File: src/rtl/axi_common_types_pkg.sv
// Shared AXI payload types for the m4s7 master-side write path.
// Payloads travel as flat vectors on module ports and are built or decoded through these structs.
package axi_common_types_pkg;

   localparam int AXI_ID_WIDTH   = 4;
   localparam int AXI_ADDR_WIDTH = 32;
   localparam int AXI_LEN_WIDTH  = 8;
   localparam int AXI_DATA_WIDTH = 32;
   localparam int AXI_USER_WIDTH = 1;

   typedef logic [AXI_LEN_WIDTH-1:0] axi_len_t;

   typedef enum logic [1:0] {
      OKAY   = 2'b00,
      EXOKAY = 2'b01,
      SLVERR = 2'b10,
      DECERR = 2'b11
   } axi_resp_t;

   typedef struct packed {
      logic [AXI_ID_WIDTH-1:0]   id;
      logic [AXI_ADDR_WIDTH-1:0] addr;
      axi_len_t                  len;
      logic [2:0]                size;
      logic [1:0]                burst;
      logic                      lock;
      logic [3:0]                cache;
      logic [2:0]                prot;
      logic [3:0]                qos;
      logic [3:0]                region;
      logic [AXI_USER_WIDTH-1:0] user;
   } axi_aw_pl_t;

   typedef struct packed {
      logic [AXI_DATA_WIDTH-1:0]   data;
      logic [AXI_DATA_WIDTH/8-1:0] strb;
      logic                        last;
      logic [AXI_USER_WIDTH-1:0]   user;
   } axi_w_pl_t;

   typedef struct packed {
      logic [AXI_ID_WIDTH-1:0]   id;
      axi_resp_t                 resp;
      logic [AXI_USER_WIDTH-1:0] user;
   } axi_b_pl_t;

   localparam int AW_PL_W = $bits(axi_aw_pl_t);
   localparam int W_PL_W  = $bits(axi_w_pl_t);
   localparam int B_PL_W  = $bits(axi_b_pl_t);

   // Bit positions of the only fields the tracker decodes; must follow the struct field order above.
   localparam int AW_LEN_LSB = 3 + 2 + 1 + 4 + 3 + 4 + 4 + AXI_USER_WIDTH;
   localparam int W_LAST_BIT = AXI_USER_WIDTH;

endpackage

File: src/rtl/axi_skid_buf.sv
// Generic 2-entry valid/ready register slice: full throughput, registered ready, no comb paths.
// A beat transfers on any edge where valid && ready; valid must hold with stable data until then.
module axi_skid_buf #(
   parameter int WIDTH = 8
) (
   input  logic             clk,
   input  logic             rst_n,
   input  logic             s_valid,
   output logic             s_ready,
   input  logic [WIDTH-1:0] s_data,
   output logic             m_valid,
   input  logic             m_ready,
   output logic [WIDTH-1:0] m_data
);

   logic [WIDTH-1:0] slot [2];
   logic             rd_ptr;
   logic             wr_ptr;
   logic [1:0]       cnt;
   logic [1:0]       cnt_nxt;
   logic             push;
   logic             pop;

   assign push    = s_valid && s_ready;
   assign pop     = m_valid && m_ready;
   assign m_valid = (cnt != 2'd0);
   assign m_data  = slot[rd_ptr];

   always_comb begin
      cnt_nxt = cnt + {1'b0, push} - {1'b0, pop};
   end

   // Ready is computed from the next occupancy so it never depends on m_ready combinationally.
   always_ff @(posedge clk or negedge rst_n) begin
      if (!rst_n) begin
         cnt     <= 2'd0;
         rd_ptr  <= 1'b0;
         wr_ptr  <= 1'b0;
         s_ready <= 1'b0;
         slot[0] <= '0;
         slot[1] <= '0;
      end else begin
         cnt     <= cnt_nxt;
         s_ready <= (cnt_nxt != 2'd2);
         if (push) begin
            slot[wr_ptr] <= s_data;
            wr_ptr       <= ~wr_ptr;
         end
         if (pop) begin
            rd_ptr <= ~rd_ptr;
         end
      end
   end

endmodule

File: src/rtl/axi_m_wr_tracker.sv
// Master-side write tracker: AW register slice, W gated on AW acceptance with WLAST checking,
// B pass-through used to bound outstanding writes.
module axi_m_wr_tracker
   import axi_common_types_pkg::*;
#(
   parameter int  MAX_OUTS = 4,
   localparam int CNT_W    = $clog2(MAX_OUTS + 1)
) (
   input  logic               ACLK,
   input  logic               ARESETn,
   input  logic               s_awvalid,
   output logic               s_awready,
   input  logic [AW_PL_W-1:0] s_aw,
   input  logic               s_wvalid,
   output logic               s_wready,
   input  logic [W_PL_W-1:0]  s_w,
   output logic               s_bvalid,
   input  logic               s_bready,
   output logic [B_PL_W-1:0]  s_b,
   output logic               m_awvalid,
   input  logic               m_awready,
   output logic [AW_PL_W-1:0] m_aw,
   output logic               m_wvalid,
   input  logic               m_wready,
   output logic [W_PL_W-1:0]  m_w,
   input  logic               m_bvalid,
   output logic               m_bready,
   input  logic [B_PL_W-1:0]  m_b,
   output logic [CNT_W-1:0]   outs_cnt,
   output logic               err_wlast,
   output logic               err_bunexp
);

   localparam int               PTR_W   = (MAX_OUTS > 1) ? $clog2(MAX_OUTS) : 1;
   localparam logic [CNT_W-1:0] MAX_CNT = CNT_W'(MAX_OUTS);
   localparam logic [PTR_W-1:0] PTR_TOP = PTR_W'(MAX_OUTS - 1);

   logic             space_q;
   logic             skid_ready;
   logic             aw_hs;
   logic             w_hs;
   logic             b_dec;
   logic             pop;
   logic             exp_last;
   logic             fifo_nempty;
   logic [CNT_W-1:0] outs_nxt;
   logic [CNT_W-1:0] fifo_cnt;
   logic [PTR_W-1:0] wr_ptr;
   logic [PTR_W-1:0] rd_ptr;
   axi_len_t         beat_cnt;
   axi_len_t         len_mem [MAX_OUTS];

   function automatic logic [PTR_W-1:0] ptr_inc(input logic [PTR_W-1:0] p);
      return (p == PTR_TOP) ? '0 : p + 1'b1;
   endfunction

   assign s_awready = skid_ready && space_q;
   assign aw_hs     = s_awvalid && s_awready;

   axi_skid_buf #(
      .WIDTH (AW_PL_W)
   ) u_aw_skid (
      .clk     (ACLK),
      .rst_n   (ARESETn),
      .s_valid (s_awvalid && space_q),
      .s_ready (skid_ready),
      .s_data  (s_aw),
      .m_valid (m_awvalid),
      .m_ready (m_awready),
      .m_data  (m_aw)
   );

   // W may only move while the length of its burst is known locally.
   assign fifo_nempty = (fifo_cnt != '0);
   assign m_wvalid    = s_wvalid && fifo_nempty;
   assign s_wready    = m_wready && fifo_nempty;
   assign m_w         = s_w;
   assign w_hs        = s_wvalid && s_wready;
   assign exp_last    = (beat_cnt == len_mem[rd_ptr]);
   assign pop         = w_hs && exp_last;

   assign s_bvalid = m_bvalid;
   assign s_b      = m_b;
   assign m_bready = s_bready;
   assign b_dec    = m_bvalid && s_bready && (outs_cnt != '0);

   always_comb begin
      outs_nxt = outs_cnt;
      if (aw_hs && !b_dec) begin
         outs_nxt = outs_cnt + 1'b1;
      end else if (!aw_hs && b_dec) begin
         outs_nxt = outs_cnt - 1'b1;
      end
   end

   always_ff @(posedge ACLK or negedge ARESETn) begin
      if (!ARESETn) begin
         outs_cnt   <= '0;
         space_q    <= 1'b0;
         fifo_cnt   <= '0;
         wr_ptr     <= '0;
         rd_ptr     <= '0;
         beat_cnt   <= '0;
         err_wlast  <= 1'b0;
         err_bunexp <= 1'b0;
      end else begin
         outs_cnt   <= outs_nxt;
         space_q    <= (outs_nxt < MAX_CNT);
         fifo_cnt   <= fifo_cnt + CNT_W'(aw_hs) - CNT_W'(pop);
         err_wlast  <= w_hs && (s_w[W_LAST_BIT] != exp_last);
         err_bunexp <= m_bvalid && s_bready && (outs_cnt == '0);
         if (aw_hs) begin
            wr_ptr <= ptr_inc(wr_ptr);
         end
         // The beat count alone closes a burst; a wrong LAST is only flagged.
         if (pop) begin
            rd_ptr   <= ptr_inc(rd_ptr);
            beat_cnt <= '0;
         end else if (w_hs) begin
            beat_cnt <= beat_cnt + 1'b1;
         end
      end
   end

   always_ff @(posedge ACLK) begin
      if (aw_hs) begin
         len_mem[wr_ptr] <= s_aw[AW_LEN_LSB +: AXI_LEN_WIDTH];
      end
   end

endmodule

File: config.mk
export PLATFORM = asap7
export DESIGN_NAME = axi_m_wr_tracker
export DESIGN_NICKNAME = d
export VERILOG_FILES = /design/src/rtl/axi_common_types_pkg.sv /design/src/rtl/axi_skid_buf.sv /design/src/rtl/axi_m_wr_tracker.sv
export SDC_FILE = /design/constraint.sdc
export NUM_CORES = 1
export LEC_CHECK = 0
export BUFFER_PORTS_ARGS = -buffer_cell BUFx3_ASAP7_75t_R
export CELL_PAD_IN_SITES_DETAIL_PLACEMENT = 1
export CELL_PAD_IN_SITES_GLOBAL_PLACEMENT = 2
export CORE_MARGIN = 1.2
export CORE_UTILIZATION = 40
export CORNER = TC
export CTS_BUF_LIST = BUFx2_ASAP7_75t_R BUFx4_ASAP7_75t_R BUFx8_ASAP7_75t_R
export DETAILED_ROUTE_END_ITERATION = 10
export PLACE_DENSITY = 0.95
export SLEW_MARGIN = 10
export SYNTH_ARGS = -nofsm -noshare
export SYNTH_HDL_FRONTEND = slang
export SYNTH_SLANG_ARGS = --single-unit
export TNS_END_PERCENT = 100
File: constraint.sdc
# times in ps, capacitances in fF
create_clock -name ACLK -period 1160 [get_ports ACLK]
set_clock_uncertainty 5 [all_clocks]
set_input_delay 348 -clock ACLK [delete_from_list [all_inputs] [get_ports ACLK]]
set_output_delay 348 -clock ACLK [all_outputs]
set_load 5 [all_outputs]
# After elaboration in Yosys (flattened, before gate mapping)
# Memories as Yosys holds them, arrays and structs flattened.
# Index checks and enable logic that the tools add are counted.
[word_totals] ram_bits=32 output_inout_bits=122 input_bits=119 elab_cells=74 regBits=158 memories=1
[op_classes] mux=14 bitwise=4 eq_ne=5 magnitude_cmp=4 n_reduce_logical=23 add_sub_neg=9
[memory_table] name="len_mem" depth=4 word_bits=8 rd=1 rd_clocked_by_memory_dff=0 write_ports=1 line="axi_m_wr_tracker.sv:51" text="axi_len_t len_mem [MAX_OUTS];"
[ops] operator="two-way mux 66 bit" count=4
[ops] operator="bitwise mux 132 bit" count=1
[ops] operator="demux 66 bit (select 1 bit)" count=1
[ops] operator="logical AND 1 bit" count=16
[ops] operator="two-way mux 8 bit" count=2
[ops] operator="adder 8 x 1 -> 8 bit (second input constant)" count=1
[ops] operator="equality test 8 bit" count=1
[ops] operator="two-way mux 3 bit" count=2
[ops] operator="nonzero test 3 bit" count=2
[ops] operator="adder 2 x 1 -> 2 bit (second input constant)" count=2
[ops] operator="equality test 2 bit (second input constant)" count=2
[ops] operator=">= comparator 2 bit (second input constant)" count=2
[ops] operator="two-way mux 2 bit" count=2
[ops] operator="inverter 1 -> 2 bit" count=2
[ops] operator="nonzero test 2 bit" count=2
[ops] operator="adder 3 x 1 -> 3 bit" count=1
[ops] operator="adder 3 x 1 -> 3 bit (second input constant)" count=1
[ops] operator="zero test 3 bit" count=1
[ops] operator="< comparator 3 bit (second input constant)" count=1
[ops] operator="subtractor 3 x 1 -> 3 bit" count=1
[ops] operator="subtractor 3 x 1 -> 3 bit (second input constant)" count=1
[ops] operator="adder 2 x 1 -> 2 bit" count=1
[ops] operator="zero test 1 bit" count=2
[ops] operator="< comparator 2 x 1 -> 1 bit (second input constant)" count=1
[ops] operator="5 further kinds" count=7

# Depth between registers and ports, before layout
[logic_depth] ltp_word=7 ltp_mapped=12 ltp_nobuf=10

# Modules after synthesis
# Synthesis repeated with hierarchy kept, for this count alone.
[unflattened] cells_unflattened=1027 area_unflattened_um2=143.978
[by_module_without_submodules] mod="axi_skid_buf" cells_each=683 area_per_inst_um2=99.873 seq_area_each_um2=51.934 instances=1
[by_module_without_submodules] mod="axi_m_wr_tracker" cells_each=344 area_per_inst_um2=44.104 seq_area_each_um2=17.292 instances=1

# Least setup slack after synthesis
# No wires, ideal clock.
[synth_path] kind="input to output" from="input port s_wvalid" to="output port m_wvalid" required_ps=807.0 arrival_ps=375.5 path_slack_ps=431.5 stages=1 n_path_buf=0 path_cell_list="AND2x2"
[synth_between] elab_chain_cells=1
[synth_lines] element="from (decl)" line="axi_m_wr_tracker.sv:14" text="input logic s_wvalid,"
[synth_lines] element="logical AND 1 bit" line="axi_m_wr_tracker.sv:75" text="assign m_wvalid = s_wvalid && fifo_nempty;"
[synth_lines] element="to (decl)" line="axi_m_wr_tracker.sv:23" text="output logic m_wvalid,"
# No other way between the ends.

# Worst setup path after layout
[layout_path] from="register u_aw_skid.rd_ptr" to="output port m_aw[26]"
[layout_between] elab_chain_cells=4
[layout_lines] element="from (decl)" line="axi_skid_buf.sv:17" text="logic rd_ptr;"
[layout_lines] element="from (signal assigned)" line="axi_skid_buf.sv:50" text="rd_ptr <= ~rd_ptr;"
[layout_lines] element="inverter 1 -> 2 bit (not written as such)" line="axi_skid_buf.sv:27" text="assign m_data = slot[rd_ptr];"
[layout_lines] element="two-way mux 66 bit (not written as such) (3 in series)" line="axi_skid_buf.sv:27"
[layout_lines] element="to (decl)" line="axi_m_wr_tracker.sv:22" text="output logic [AW_PL_W-1:0] m_aw,"
# No other way between the ends. The select of a mux whose other input is x is not followed.

==> metrics.txt <==
H-tree levels=4; clock root buffer=BUFx4; nets@finish=1356; Yosys top cell area share=0.4291; Reg2Reg Setup Slack=679 ps; Longest Clk Path Bufs=2; GR peak layer=M2; number of cell rows=68; vias in the first global route=8899; share of the yosys chip area belonging to registers=0.4960; CP Class=register to primary output; Reg clk slew, reported paths=20 ps; count of different cell masters after synthesis=29; hold path start=len_mem[3][7]; clock sinks=190; Post-CTS Setup Bufs=0; DRT iter0 DRCs=185; share of cells above drive strength 1=0.3187; Leak=110.8 nW; endpoints failing setup=0; Hold EP=len_mem[3][7]; reg2reg start=rd_ptr[1]; drt total wl=2.860 mm; Post-DRT Antenna Nets=0; grt M4 use=0.03559; worst-margin pin slew=263.4 ps; Clock Latency Late Sink=83 ps; Fin. Hold Viols=0; M2 usage in global routing=0.1763; Yosys reg bits=190; CP Max Fanout=67; Slew Limit Headroom=0.1769; routed vias/inst=6.609; # IOs=241; Worst setup EP type=primary output; synthesized area=139.6 µm²; fmax=1246 MHz; Final Max Tran Viols=0; Num CTS Buffers=17; ys async rst share=0.8316; most frequent cell after synthesis=DFFASRHQNx1; post-synth top area cell=DFFASRHQNx1; CTS tree=built; Die W=21.08 µm; Initial Util=0.4081; Util after Layout=0.4743; pwr dens=7340 nW/µm²; wire length per cell=2.065 µm; Mapped Avg Cell Area=0.1387 µm²; GR Overflow Total=0; required time worst endpoint=807 ps; drt first pass iters=3; area delta synth->final=16.23%; Post-CTS Hold Fix Bufs=0; Synth area leaders=DFFASRHQNx1 43%, AO21x1 9.2%, NAND2x1 7.4%; Remaining DRCs=0; Overall Global Routing Usage=0.07975; Synth warnings=1; IO buf count=152; Synth top cells by count=158 x DFFASRHQNx1, 146 x AO21x1, 118 x NAND2x1; Fin Setup TNS=0 ps; R2R depth=10; peak supply drop=0.001826 V; Antenna diodes=0; Placer Congestion=0.5260; Min Clock Period, post-route=802.9 ps; Startpoint Class=register; Primary FF master, synth=DFFASRHQNx1; global-route wire length before repair=4.534 mm; die outline height=21.08 µm; GR Util M3=0.1542; RSZ-0062 raised after global routing=false; Hold Path Depth=2; worst flop-to-flop path endpoint=fifo_cnt[2]; largest net degree at the start of global routing=133; Post-CTS Resized=0; Die ar.=444.3 µm²; Hold Crit Class=register to register; status=finished, final reports clean; Max-Cap Viols=0; vias=9154; CORE AREA=342.0 µm²; cell count after synthesis=1006; crit path DAT=450 ps; dpl hpwl=1.914 mm; Tcrit/Tclk final=0.6921
## worst max path at each step
stage | slack, ps | end | cells after the start | start
floorplan | 431 | m_wvalid | 1 | s_wvalid
global placement | 397 | s_wready | 3 | m_wready
detailed placement | 397 | s_wready | 3 | m_wready
CTS | 397 | s_wready | 3 | m_wready
global route | 351 | m_aw[26] | 6 | u_aw_skid.rd_ptr
finish | 357 | m_aw[26] | 6 | u_aw_skid.rd_ptr
## flip-flops by register name, indices dropped and copies added, names as in the netlist
signal             count
rd_ptr                 2
outs_cnt               3
space_q                1
err_wlast              1
wr_ptr                 2
fifo_cnt               3
u_aw_skid.cnt          2
u_aw_skid.rd_ptr       1
len_mem               32
err_bunexp             1
u_aw_skid.slot       132
beat_cnt               8
u_aw_skid.s_ready      1
u_aw_skid.wr_ptr       1
## per-layer routing
metal / vias to the layer above / routed length (µm)
M4: 177 / 288
M3: 411 / 1333
M5: 12 / 125
M2: 5068 / 1111
M1: 3486 / -
M6: 0 / 3
M7: - / 0
## metrics by stage
step	setup slack, ps	total power, mW	hold slack (ps)	instances	area, µm²
floorplan	431.5	0.9279	59.30	1163	146.4
global placement	397.5	1.047	60.43	1350	156.4
detailed placement	396.9	1.055	60.73	1350	156.4
CTS	397.0	1.190	61.22	1382	160.9
global route	351.3	1.238	62.72	1385	162.2
finish	357.1	1.191	60.72	1385	162.2
## area by class of cell
cell class                      count  area [µm²]
Clock buffer                       25       3.893
Clock inverter                      7      0.6707
Fill cell                        2226       179.8
Inverter                          101       4.418
Multi-Input combinational cell    608       57.85
Sequential cell                   190       69.23
Tap cell                          136       3.966
Tie cell                          158       6.911
Timing Repair Buffer              160       15.29
## report_power, final
part | leakage (nW) | total [mW] | switching [mW] | internal (mW)
clock | 5.99 | 0.136 | 0.0695 | 0.0660
sequential | 34.5 | 0.402 | 0.0677 | 0.334
combinational | 70.3 | 0.653 | 0.341 | 0.312
## cell families after synthesis
logic type	share of synthesized area
AOI/OAI and AO/OA	0.1982
other	0.0003134
and+or+nand+nor	0.2022
adders and majority gates	0.001462
buffers and inverters	0.08921
xor gates and xnor gates	0.01264
DFF	0.4960
## cells in the final DEF, fill, tap and decap left out
| cell type | instances |
|---|---|
| AND2x2 | 70 |
| OR4x1 | 3 |
| DFFHQNx1 | 32 |
| XNOR2x2 | 11 |
| BUFx4 | 2 |
| OR2x2 | 4 |
| OA21x2 | 99 |
| AOI211x1 | 4 |
| OR5x1 | 2 |
| BUFx2 | 4 |
| AND4x1 | 3 |
| OR3x1 | 18 |
| BUFx24 | 3 |
| OA211x2 | 18 |
| AO32x1 | 2 |
| BUFx10 | 1 |
| BUFx8 | 20 |
| NOR2x1 | 79 |
| NAND3x1 | 2 |
| TIEHIx1 | 158 |
| INVx4 | 4 |
| BUFx3 | 153 |
| INVx5 | 2 |
| AND3x1 | 13 |
| DFFASRHQNx1 | 158 |
| AO211x2 | 4 |
| BUFx6f | 2 |
| OAI21x1 | 6 |
| AO21x1 | 146 |
| NOR3x1 | 4 |
| FAx1 | 1 |
| INVx1 | 101 |
| NAND2x1 | 118 |
| AOI21x1 | 1 |
| INVx6 | 1 |
## critical path: stages (launching register included)
cell and delay, ps:
DFFASRHQNx1 89, BUFx6f 34, BUFx24 31, BUFx24 58
NAND2x1 33, OA21x2 28, BUFx3 24
Power figures use the tool's default switching activity.
